--- src/rtl/uart_tx_arbiter.sv ---
// Round-robin arbiter that hands one requester byte at a time to a UART transmitter.
// Optional watchdog in WAIT_BUSY enabled by defining UART_TX_ARB_TIMEOUT_EN.
module uart_tx_arbiter #(
  parameter int unsigned NUM_REQ        = 4,
  parameter int unsigned DATA_WIDTH     = 8,
  parameter int unsigned TIMEOUT_CYCLES = 16
) (
  input  logic                            i_clock,
  input  logic                            i_reset,
  input  logic [NUM_REQ-1:0]              i_req_valid,
  input  logic [NUM_REQ*DATA_WIDTH-1:0]   i_req_data,
  output logic [NUM_REQ-1:0]              o_req_ready,
  output logic [NUM_REQ-1:0]              o_grant,
  output logic                            o_tx_start,
  output logic [DATA_WIDTH-1:0]           o_tx_data,
  input  logic                            i_tx_busy,
  output logic                            o_busy,
  output logic                            o_timeout
);

  localparam int unsigned PTR_W = $clog2(NUM_REQ);
  localparam int unsigned SUM_W = PTR_W + 1;

  typedef enum logic [1:0] {
    IDLE      = 2'd0,
    ISSUE     = 2'd1,
    WAIT_BUSY = 2'd2,
    WAIT_DONE = 2'd3
  } state_t;

  state_t                  state_q, state_d;
  logic [PTR_W-1:0]        ptr_q, ptr_d;
  logic [PTR_W-1:0]        win_q, win_d;
  logic [PTR_W-1:0]        pick_c, next_ptr_c;
  logic [SUM_W-1:0]        sum_c;
  logic                    found_c;
  logic                    arm_q, arm_d;
  logic [NUM_REQ-1:0]      ready_q, ready_d;
  logic [NUM_REQ-1:0]      grant_q, grant_d;
  logic                    start_q, start_d;
  logic                    busy_q, busy_d;
  logic                    timeout_q, timeout_d;
  logic [DATA_WIDTH-1:0]   data_q, data_d;

`ifdef UART_TX_ARB_TIMEOUT_EN
  localparam int unsigned CNT_W = $clog2(TIMEOUT_CYCLES);
  logic [CNT_W-1:0]        cnt_q, cnt_d;
`endif

  // First valid requester at or after the pointer, wrapping modulo NUM_REQ.
  always_comb begin
    found_c = 1'b0;
    pick_c  = '0;
    sum_c   = '0;
    for (int unsigned i = 0; i < NUM_REQ; i++) begin
      sum_c = SUM_W'(ptr_q) + SUM_W'(i);
      if (sum_c >= SUM_W'(NUM_REQ)) begin
        sum_c = sum_c - SUM_W'(NUM_REQ);
      end
      if (!found_c && i_req_valid[PTR_W'(sum_c)]) begin
        found_c = 1'b1;
        pick_c  = PTR_W'(sum_c);
      end
    end
  end

  assign next_ptr_c = (win_q == PTR_W'(NUM_REQ - 1)) ? '0 : win_q + 1'b1;

  always_comb begin
    state_d   = state_q;
    ptr_d     = ptr_q;
    win_d     = win_q;
    arm_d     = 1'b1;
    ready_d   = '0;
    grant_d   = grant_q;
    start_d   = 1'b0;
    timeout_d = 1'b0;
    data_d    = data_q;
`ifdef UART_TX_ARB_TIMEOUT_EN
    cnt_d     = cnt_q;
`endif
    case (state_q)
      IDLE: begin
        // arm_q delays the first grant to the second edge after reset release
        if (arm_q && found_c && !i_tx_busy) begin
          win_d           = pick_c;
          grant_d         = '0;
          grant_d[pick_c] = 1'b1;
          ready_d         = '0;
          ready_d[pick_c] = 1'b1;
          start_d         = 1'b1;
          data_d          = DATA_WIDTH'(i_req_data >> (32'(pick_c) * DATA_WIDTH));
          state_d         = ISSUE;
        end
      end
      ISSUE: begin
        state_d = WAIT_BUSY;
`ifdef UART_TX_ARB_TIMEOUT_EN
        cnt_d   = '0;
`endif
      end
      WAIT_BUSY: begin
        if (i_tx_busy) begin
          state_d = WAIT_DONE;
        end
`ifdef UART_TX_ARB_TIMEOUT_EN
        else if (cnt_q == CNT_W'(TIMEOUT_CYCLES - 1)) begin
          timeout_d = 1'b1;
          grant_d   = '0;
          ptr_d     = next_ptr_c;
          state_d   = IDLE;
        end else begin
          cnt_d = cnt_q + 1'b1;
        end
`endif
      end
      WAIT_DONE: begin
        if (!i_tx_busy) begin
          grant_d = '0;
          ptr_d   = next_ptr_c;
          state_d = IDLE;
        end
      end
      default: state_d = IDLE;
    endcase
    busy_d = (state_d != IDLE);
  end

  always_ff @(posedge i_clock or posedge i_reset) begin
    if (i_reset) begin
      state_q   <= IDLE;
      ptr_q     <= '0;
      win_q     <= '0;
      arm_q     <= 1'b0;
      ready_q   <= '0;
      grant_q   <= '0;
      start_q   <= 1'b0;
      busy_q    <= 1'b0;
      timeout_q <= 1'b0;
      data_q    <= '0;
    end else begin
      state_q   <= state_d;
      ptr_q     <= ptr_d;
      win_q     <= win_d;
      arm_q     <= arm_d;
      ready_q   <= ready_d;
      grant_q   <= grant_d;
      start_q   <= start_d;
      busy_q    <= busy_d;
      timeout_q <= timeout_d;
      data_q    <= data_d;
    end
  end

`ifdef UART_TX_ARB_TIMEOUT_EN
  always_ff @(posedge i_clock or posedge i_reset) begin
    if (i_reset) begin
      cnt_q <= '0;
    end else begin
      cnt_q <= cnt_d;
    end
  end
`endif

  assign o_req_ready = ready_q;
  assign o_grant     = grant_q;
  assign o_tx_start  = start_q;
  assign o_tx_data   = data_q;
  assign o_busy      = busy_q;
  assign o_timeout   = timeout_q;

endmodule

--- config.mk ---
export PLATFORM = asap7
export DESIGN_NAME = uart_tx_arbiter
export DESIGN_NICKNAME = d
export VERILOG_FILES = /design/src/rtl/uart_tx_arbiter.sv
export SDC_FILE = /design/constraint.sdc
export NUM_CORES = 1
export LEC_CHECK = 0
export BUFFER_PORTS_ARGS = -buffer_cell BUFx3_ASAP7_75t_R
export CAP_MARGIN = 20
export CORE_ASPECT_RATIO = 1.2
export CORE_UTILIZATION = 23
export CORNER = BC
export CTS_BUF_LIST = BUFx2_ASAP7_75t_R BUFx4_ASAP7_75t_R BUFx8_ASAP7_75t_R
export DETAILED_ROUTE_END_ITERATION = 8
export PLACE_DENSITY = 0.49
export SETUP_SLACK_MARGIN = 50.0
export SLEW_MARGIN = 5
export SYNTH_ARGS = -nofsm -noshare
export SYNTH_HDL_FRONTEND = slang
export SYNTH_SLANG_ARGS = --single-unit
export TNS_END_PERCENT = 50
--- constraint.sdc ---
# times in ps, capacitances in fF
create_clock -name i_clock -period 180 [get_ports i_clock]
set_input_delay 9 -clock i_clock [delete_from_list [all_inputs] [get_ports i_clock]]
set_output_delay 9 -clock i_clock [all_outputs]
set_load 3 [all_outputs]
### After elaboration in Yosys (flattened, before gate mapping)

Index checks and enable logic that the tools add are counted.

| word-level totals | value |
|---|---|
| bits of input ports | 39 |
| ROM bits | 0 |
| memories | 0 |
| logic and storage cells | 85 |
| bits in writable memories | 0 |
| register bits | 25 |
| bits in latches | 0 |
| output and inout bits | 19 |

| operators by class | value |
|---|---|
| order comparisons | 10 |
| multiplexer cells | 34 |
| add/subtract/negate cells | 8 |
| div/mod/pow operators | 0 |
| reductions and logical operators | 16 |
| bitwise operators | 1 |
| shift-type cells | 1 |
| equality and inequality tests | 6 |
| multipliers | 0 |

Operators with widths:

| kind | count |
|---|---|
| $shr 32x5->8 | 1 |
| $mux 2 | 12 |
| $mux 4 | 4 |
| $lt 2x3->1 const B | 5 |
| $mux 1 | 11 |
| $ge 3x3->1 const B | 3 |
| $bmux 1 s2 | 4 |
| $pmux 2 s4 | 1 |
| $pmux 4 s2 | 1 |
| $sub 2x1->2 const B | 4 |
| $add 2x2->3 const B | 2 |
| $eq 2x2->1 const B | 3 |
| $logic_and 1x1->1 | 6 |
| $logic_not 1->1 | 4 |
| $ne 2x2->1 const B | 2 |
| $reduce_and 2->1 | 2 |
| $reduce_bool 2->1 | 2 |
| $add 2x1->3 const B | 1 |
| $ge 2x3->1 const B | 1 |
| $reduce_and 3->1 | 1 |
| $add 2x1->2 const B | 1 |
| $demux 1 s2 | 1 |
| $eq 2x1->1 const B | 1 |
| $ge 2x1->1 const B | 1 |
| other kinds (2) | 2 |

### Longest topological paths before layout

Gate-level depths: netlist (run 1).

| depth | value |
|---|---|
| depth after elaboration | 20 |
| depth in mapped cells | 8 |
| depth with buffers taken out | 6 |

### Worst setup path before layout (run 1)

Ideal clock, no wire load.

| timing path | value |
|---|---|
| path kind | register to register |
| start | reg ptr_q[0] |
| end | reg data_q[1] (netlist: o_tx_data[1]) |
| buffers on the path | 2 |
| data arrival time | 191.1 ps |
| period minus slack after synthesis | 196.8 ps |
| setup slack | -16.8 ps |
| library setup time | 5.7 ps |
| stages on the path, launching flop included | 8 |
| data required time | 174.3 ps |
| cell sequence | DFFASRHQNx1 > AND3x1 > AO221x1 > BUFx6f > OR3x2 > BUFx6f > AO21x1 > AO221x2 |

| between the ends | value |
|---|---|
| word-level cells in the longest chain between the ends | 17 |
| elaborated cells on any way between the ends | 41 |
| those cells by class | add/sub: 7; order compare: 4; shift: 1; mux: 20; reduce/logical: 9 |

Ends and longest elaborated chain:

| item | line | RTL |
|---|---|---|
| start, declared | 32 | `logic [PTR_W-1:0] ptr_q, ptr_d;` |
| start signal, assigned | 143 | `ptr_q <= ptr_d;` |
| branches (longest 17 deep; another with $add 2x1->3) | n/a |  |
| end signal, assigned | 151 | `data_q <= data_d;` |
| end, declared | 43 | `logic [DATA_WIDTH-1:0] data_q, data_d;` |

Parallel ways; which one is timed is not known. The select of a mux whose other input is x is not followed.
A chain may end at the register's enable or synchronous reset.

### Worst setup path after layout (run 1)

| timing path | value |
|---|---|
| start | reg ptr_q[1] |
| end | reg data_q[0] (netlist: o_tx_data[0]) |

Same word-level chain as after synthesis.

==> impl_metrics.yaml, run 1 <==
clock_tree:
  cts.path.max_buffers: 2
  cts_tree: "done"
  cts_inserted_buffers: 3
  worstSkewPairLatency_ps: 40
  clock_sinks: 25
  root_buffer: "BUFx4"
  h-tree-depth: 1
  clk_pin_slew_ps: 19
logic_synthesis:
  yosysTopAreaCell: "DFFASRHQNx1"
  ys_top_cells_by_area: "DFFASRHQNx1 41%, OA211x2 10%, OA31x2 7.5%"
  synth_cell_type_count: 27
  syn_area_um2: 23.21
  synth-warning-count: 1
  ys_seq_area_frac: 0.4083
  synth-seq-cells: 25
  syn_inst: 163
  syn_area_per_cell_um2: 0.1424
  yosysTopAreaCellShare: 0.4083
timing:
  tns_ps: -63.27
  fin_hold_ws_ps: 4.906
  drv_slew: 0
  worst_pin_slew_ps: 80.51
  period_minus_slack_ps: 188.0
  fin_worst_skew_ps: 1.829
  max_freq_ghz: 5.319
  slew_headroom: 0.7484
  rsz0062_at_grt: "yes"
  hold_viol: 0
  setup_viol: 12
  fin_crit_sh: 1.044
  setup_slack_ps: -8.008
critical_path:
  crit_end: "o_tx_data[0]"
  crit_path_start_kind: "register"
  reg2reg_depth: 6
  cp-end-kind: "register"
  r2r_start: "ptr_q[1]"
  r2r-end: "o_tx_data[0]"
  path_class: "reg2reg"
  max_stage_delay_ps: 55
  cp_data_arrival_time_ps: 216
  required_ps: 208
  path_max_fanout: 10
  path_cells: "INVx1, AND4x1, BUFx6f, OA31x2, OA21x2, AO221x1"
  slowest_stage: "DFFASRHQNx1"
  reg2reg_slack_ps: -8
  cp-startpoint: "ptr_q[1]"
place:
  dpl-instance-area_um2: 31.87
  placed_cells: 328
  hpwl_um: 460
  port_buffers: 56
  dp_slack_ps: -9.917
  gp_congestion: 0.5716
power:
  irDropWorstVdd_v: 0.005491
  power.total_mw: 1.147
  p_leak_nw: 17.09
  power_density_nw_per_um2: 33790
die:
  die_w_um: 11.17
  start_util: 0.2355
  die_height_um: 13.00
  ios: 58
  die_area_um2: 145.3
  core_area_um2: 98.56
  row_count: 40
detailed_routing:
  m3_length_um: 266
  wl_m2_um: 214
  wl_um: 575
  dr.pass1.iters: 3
  m4_length_um: 49
  ant_nets: 0
  drt_drc_violations_left: 0
  via_count: 1946
  avgRoutedWirePerCell_um: 1.648
  vias_per_cell: 5.576
  drt_iter0_markers: 41
global_routing:
  grt_pass1_wl_um: 878
  grt_pass1_vias: 1795
  grt_max_degree: 18
  gr-total-overflow: 0
  grt_use_total: 0.04839
finish:
  n_antenna_cell: 0
  syn_to_final_growth_pct: 46.23
  final_area_um2: 33.94
  final_util: 0.3444
  final_cells: 349
  drive_gt1_frac: 0.5353
  final_net_count: 309
run_status:
  status: "complete, but fails checks"
  violations: "negative setup slack"
min_path:
  hp-start: "i_tx_busy"
  hp-class: "in2reg"
flow_run:
  drv_cap: 0
## flip-flops by register name, indices dropped and copies added (netlist names), 2 cells and up
| name | cells |
|---|---|
| o_grant | 4 |
| o_req_ready | 4 |
| o_tx_data | 8 |
| ptr_q | 2 |
| state_q | 2 |
| win_q | 2 |
## layer usage
metal  global-route usage  vias to the layer above  share of wire
M2                 0.1033                     1027           0.37
M4                0.01539                       38          0.085
M3                0.09603                      108           0.46
M7                      0                        -              0
M6                      0                        0              0
M5                0.02256                        0          0.078
M1                      -                      773              -
## worst min path at each step
stage | end | slack (ps) | depth (start not counted)
after floorplan | state_q[0] | 11 | 1
after global placement | state_q[0] | 25 | 2
after detailed placement | state_q[0] | 25 | 2
after CTS | state_q[0] | 3 | 4
after global routing | state_q[0] | 3 | 4
final | state_q[0] | 5 | 4
## placed cells by master (no fill, tap or decap), types with 2 or more instances in the layout
cell type and count:
BUFx3 68, BUFx2 13, AO32x1 4, NOR2x1 6, AO21x1 14, TIEHIx1 26
BUFx6f 7, BUFx4 3, OA21x2 8, AO221x1 6, AND2x2 4, AND3x1 7
OA31x2 8, DFFASRHQNx1 25, OR2x2 2, INVx1 27, OA211x2 21, OR3x1 2
AO221x2 4, OR3x2 2, NAND2x1 3
## worst max-delay path: cells and delay by family, from the launching register on
kind / cells / cell delay (ps)
DFF: 1 / 55
and+or+nand+nor: 1 / 26
AOI/OAI and AO/OA: 3 / 58
buffers and inverters: 2 / 35
## cells in the mapped netlist
master       count
AOI221x1         1
OR3x1            2
INVx3            1
AO32x1           4
INVx1           27
OA21x2           8
NAND2x1          4
AO221x2          3
XOR2x2           1
AO21x1          14
BUFx6f           5
OR2x2            2
OR3x2            1
AND2x2           4
TIELOx1          1
OA31x2           8
NOR2x1           6
TIEHIx1          1
DFFASRHQNx1     25
BUFx2            7
AND3x1           7
OA211x2         20
AND4x1           1
AO221x1          7
BUFx3            1
AOI21x1          1
OR4x1            1
## logic make-up after synthesis
logic type	synth area share
DFF	0.4083
other	0.003769
xor gates and xnor gates	0.006910
and+or+nand+nor	0.1074
buffers and inverters	0.1112
AOI/OAI and AO/OA	0.3624
## cell type report
type / count / area, um2
inverters: 28 / 1.254
multi-input cells: 97 / 11.36
well taps: 80 / 2.333
clock buffers: 4 / 0.3791
repair buffers: 88 / 7.961
tie cells: 27 / 1.181
fillers: 529 / 64.62
flip-flops and latches: 25 / 9.477
## report_power, final
group,internal (mW),switching [mW]
Clock,0.0474,0.0610
Combinational,0.389,0.303
Sequential,0.293,0.0525
Total,0.730,0.417
## what timing repair did
action | 4_1_cts | 5_1_grt
hold buffers | 12 | 0
gates resized for setup | 6 | 1
endpoints found under the setup margin | 23 | 21
pin swaps | 10 | 7
setup buffers | 1 | 2
hold endpoints to repair | 21 | 0
gates cloned | 2 | 0
No activity file was read; power rests on OpenSTA's default activity.
==> run 2: changes to the inputs <==
CELL_PAD_IN_SITES_DETAIL_PLACEMENT = 0   (was default)
CELL_PAD_IN_SITES_GLOBAL_PLACEMENT = 1   (was default)
PLACE_DENSITY = 0.58   (was 0.49)
REMOVE_ABC_BUFFERS = 1   (was default)
==> run 2 against run 1 <==
  * The flow still finishes with violations (negative setup slack)
  * Utilization decreased by 0.59 points
  * Die area unchanged
  * Clock-buffer cell count decreased by 1
  * Critical endpoint is now o_tx_data[4]
  * Largest power group unchanged
  * Largest cell class unchanged
  * Total power decreased by 2.2%
  * Sequential power about the same
  * Final cell count decreased by 1.1%
  * Cell area decreased by 1.7%
  * Critical path depth unchanged
  * Non-clock buffer count decreased by 2
  * Global-route usage about the same
  * Via count decreased by 1.5%
==> impl_metrics.yaml, run 2 (synthesis gave the netlist of run 1 again) <==
place:
  hpwl_um: 456.9
  gp_congestion: 0.5423
  port_buffers: 56
critical_path:
  slowest_stage: "DFFASRHQNx1"
  cp-end-kind: "register"
  cp-startpoint: "ptr_q[1]"
  crit_buf_inv: 2
  reg2reg_depth: 6
  cp_num_cells: 6
  path_max_fanout: 8
  path_class: "reg2reg"
  crit_path_start_kind: "register"
  required_ps: 209
  cp_data_arrival_time_ps: 219
  max_stage_delay_ps: 56
  r2r_start: "ptr_q[1]"
  path_cells: "INVx1, AND4x1, BUFx6f, OA31x2, OA211x2, AO221x2"
  crit_family: "flip-flops"
detailed_routing:
  ant_nets: 0
  via_count: 1917
  wl_um: 573
  vias_per_cell: 5.557
  drt_drc_violations_left: 0
  avgRoutedWirePerCell_um: 1.661
  drt_iter0_markers: 43
  dr.pass1.iters: 4
clock_tree:
  cts.path.max_buffers: 2
  root_buffer: "BUFx4"
  cts_inserted_buffers: 3
  clk_pin_slew_ps: 22
  cts_tree: "done"
  h-tree-depth: 1
  clock_sinks: 25
  worstSkewPairLatency_ps: 41
die:
  start_util: 0.2355
  row_count: 40
  die_area_um2: 145.3
  die_height_um: 13.00
  core_area_um2: 98.56
  ios: 58
  die_w_um: 11.17
flow_run:
  drv_cap: 0
timing:
  setup_viol: 11
  slew_headroom: 0.8238
  hold_viol: 0
  setup_slack_ps: -9.905
  fin_crit_sh: 1.055
  worst_pin_slew_ps: 56.38
  drv_slew: 0
  rsz0062_at_grt: "yes"
  period_minus_slack_ps: 189.9
  max_freq_ghz: 5.266
  fin_hold_ws_ps: 2.623
  fin_worst_skew_ps: 2.556
finish:
  n_antenna_cell: 0
  final_cell_mix: "70 x BUFx3, 27 x INVx1, 26 x TIEHIx1"
  layout_commonest_cell: "BUFx3"
  drive_gt1_frac: 0.5283
  register_area_um2: 9.477
  multiInputGateArea_um2: 11.14
  syn_to_final_growth_pct: 43.72
  largest_reg_flops: 8
  final_util: 0.3385
  fillers: 520
  final_net_count: 305
global_routing:
  grt_use_total: 0.04796
  grt_pass1_vias: 1922
  grt_pass1_wl_um: 888
  grt_max_degree: 26
  gr-total-overflow: 0
power:
  power_density_nw_per_um2: 33610
  irDropWorstVdd_v: 0.005881
  p_leak_nw: 16.55
min_path:
  hp-start: "i_tx_busy"
  min_path_cells: 4
  hp-class: "in2reg"
run_status:
  status: "complete, but fails checks"
  violations: "negative setup slack"
## run 2: repair_timing
action | in CTS | in global routing
setup buffers | 2 | 1
pin swaps | 19 | 4
gates resized for setup | 2 | 0
hold buffers | 12 | 0
endpoints found under the setup margin | 23 | 23
hold endpoints to repair | 34 | 0
## run 2: power by group
group | internal, mW | total (mW) | switching [mW]
Sequential | 0.293 | 0.345 | 0.0526
Clock | 0.0441 | 0.115 | 0.0710
Combinational | 0.366 | 0.661 | 0.295
Total | 0.703 | 1.12 | 0.418
## run 2: per-stage QoR
stage	cells	setup TNS (ps)	worst slack, ps	instance area (um2)	power (mW)
final	345	-79.31	-9.905	33.36	1.121
after global routing	345	-160.1	-16.08	33.36	1.166
after CTS	344	-78.15	-9.934	33.27	1.124
after detailed placement	326	-98.98	-11.73	31.76	0.9900
after global placement	326	-74.59	-9.136	31.76	0.9903
after floorplan	175	-219.2	-26.06	22.98	0.7727
## run 2: layout make-up
class / instances / area share
clock inverters: 1 / 0.002622
inverters: 28 / 0.03759
tie cells: 27 / 0.03540
well taps: 80 / 0.06993
multi-input cells: 95 / 0.3339
repair buffers: 86 / 0.2273
clock buffers: 3 / 0.009178
flip-flops and latches: 25 / 0.2841
## run 2: path summary, 6_finish.rpt
kind	endpoint	slack, ps
worst max-delay path	o_tx_data[4]	-10
worst min-delay path	state_q[0]	3
worst max register to register	o_tx_data[4]	-10
worst min register to register	win_q[0]	44
max in group asynchronous	o_tx_data[5]	155
min in group asynchronous	o_tx_start	10
## run 2: tightest hold or removal path, stage by stage
cell and delay [ps]:
BUFx2 10, BUFx3 12, BUFx2 12, AO21x1 14
## run 2: per-layer routing
layer | track usage | up-vias | wire length, um
M1 | - | 760 | -
M2 | 0.1001 | 1009 | 206
M3 | 0.1001 | 109 | 282
M4 | 0.01315 | 39 | 42
M5 | 0.02053 | 0 | 42
M6 | 0 | 0 | 0
M7 | 0 | - | 0
==> run 3: changes to the inputs <==
clock period = 155 ps   (was 180 ps; I/O delays follow)
==> run 3 against run 2 <==
  * The flow still finishes with violations (negative setup slack)
  * Wire length grew 10%
  * Utilization increased by 1.3 points
  * Global-route usage increased by 0.50 points
  * Fmax is 0.24% higher
  * First-iteration DRC count rose by 21%
  * Via count rose by 8.7%
  * Flip-flop and latch count did not move
  * Combinational power grew 24%
  * Non-clock buffer count increased by 9
  * Total power up 21%
==> impl_metrics.yaml, run 3 (synthesis gave the netlist of run 1 again) <==
run_status:
  status: "complete, but fails checks"
  violations: "negative setup slack"
clock_tree:
  cts_inserted_buffers: 3
  root_buffer: "BUFx4"
  worstSkewPairLatency_ps: 42
  h-tree-depth: 1
  cts.path.max_buffers: 2
  clk_pin_slew_ps: 22
  cts_tree: "done"
  clock_sinks: 25
die:
  row_count: 40
  ios: 58
  die_w_um: 11.17
  core_area_um2: 98.56
  die_area_um2: 145.3
  start_util: 0.2355
  die_height_um: 13.00
critical_path:
  reg2reg_slack_ps: -34
  path_class: "reg2reg"
  reg2reg_depth: 6
  r2r-end: "o_tx_data[4]"
  cp_data_arrival_time_ps: 227
  required_ps: 193
  cp-end-kind: "register"
  path_max_fanout: 8
  r2r_start: "ptr_q[1]"
  crit_path_start_kind: "register"
global_routing:
  grt_pass1_wl_um: 973
  grt_use_total: 0.05300
  grt_max_degree: 26
  grt_pass1_vias: 2054
  gr-total-overflow: 0
timing:
  drv_slew: 0
  max_freq_ghz: 5.278
  fin_crit_sh: 1.222
  worst_pin_slew_ps: 56.79
  period_minus_slack_ps: 189.5
  fin_hold_ws_ps: 2.945
  fin_worst_skew_ps: 2.689
  setup_viol: 18
  rsz0062_at_grt: "yes"
  slew_headroom: 0.8225
  hold_viol: 0
  setup_slack_ps: -34.45
detailed_routing:
  avgRoutedWirePerCell_um: 1.773
  drt_drc_violations_left: 0
  via_count: 2084
  drt_iter0_markers: 52
  ant_nets: 0
  wl_um: 633
  dr.pass1.iters: 4
  vias_per_cell: 5.838
flow_run:
  drv_cap: 0
min_path:
  hp-start: "i_req_data[15]"
  min_path_cells: 4
  hp-class: "in2reg"
  holdPathEnd: "o_tx_data[7]"
place:
  dp_slack_ps: -36.55
  port_buffers: 56
  placed_cells: 331
  hpwl_um: 456.5
  gp_congestion: 0.5436
finish:
  drive_gt1_frac: 0.5487
  largest_reg_flops: 8
  fillers: 527
  final_net_count: 317
  layout_commonest_cell: "BUFx3"
  final_cell_mix: "77 x BUFx3, 27 x INVx1, 26 x TIEHIx1"
  syn_to_final_growth_pct: 49.06
  final_cells: 357
  n_antenna_cell: 0
power:
  irDropWorstVdd_v: 0.006208
  p_leak_nw: 17.69
  power_density_nw_per_um2: 39100
==> run 3: cell count changes in the layout (fill, tap and decap cells not counted), sizes merged <==
| cell | change |
|---|---|
| INV | +1 |
| BUF | +9 |
| OA211 | +1 |
| OR3 | +1 |
==> run 3: how the worst max path moves through the flow <==
stage,start,to,slack (ps)
floorplan,ptr_q[1],o_tx_data[1],-51
global placement,ptr_q[0],o_tx_data[6],-35
detailed placement,ptr_q[0],o_tx_data[6],-37
CTS,ptr_q[1],o_tx_data[4],-33
global route,ptr_q[1],o_tx_data[6],-40
finish,ptr_q[1],o_tx_data[4],-34
==> run 3: per-stage QoR <==
stage	cell area, um2	power, mW	util	setup TNS, ps
floorplan	22.98	0.8973	-	-605.5
global placement	32.25	1.164	0.3272	-488.6
detailed placement	32.25	1.163	0.3272	-511.0
CTS	34.42	1.350	0.3493	-434.3
global route	34.60	1.403	0.3510	-557.0
finish	34.60	1.353	0.3510	-445.6
==> run 3: critical path: stages, from the launching register on <==
cell	delay, ps
DFFASRHQNx1	54
BUFx3	21
AO221x1	25
BUFx6f	18
OA31x2	18
OA211x2	22
AO221x2	25
==> run 3: layout make-up <==
class,count,area [um2],area share
timing repair inverter,1,0.05832,0.001686
clock buffer,3,0.3062,0.008850
multi-input combinational,97,11.42,0.3300
timing repair buffer,95,8.486,0.2453
tap,80,2.333,0.06743
clock inverter,1,0.08748,0.002528
inverter,28,1.254,0.03624
tie,27,1.181,0.03413
sequential,25,9.477,0.2739
==> run 3: layer usage <==
layer | vias to the layer above | GRT usage | wire length, um
M4 | 39 | 0.01707 | 62
M2 | 1096 | 0.1033 | 217
M3 | 160 | 0.1143 | 310
M1 | 789 | - | -
M5 | 0 | 0.02342 | 42
M6 | 0 | 0 | 0
M7 | - | 0 | 0
==> run 3: where the power goes <==
group	internal, mW	switching, mW	total, mW
Combinational	0.456	0.364	0.821
Clock	0.0512	0.0825	0.134
Sequential	0.340	0.0588	0.399
==> run 3: what timing repair did <==
item | in CTS | in global routing
gates cloned | 3 | 0
pin swaps | 29 | 12
endpoints found under the hold margin | 36 | 0
hold buffers | 12 | 0
setup buffers | 5 | 2
endpoints found under the setup margin | 42 | 42
resized for setup | 7 | 0
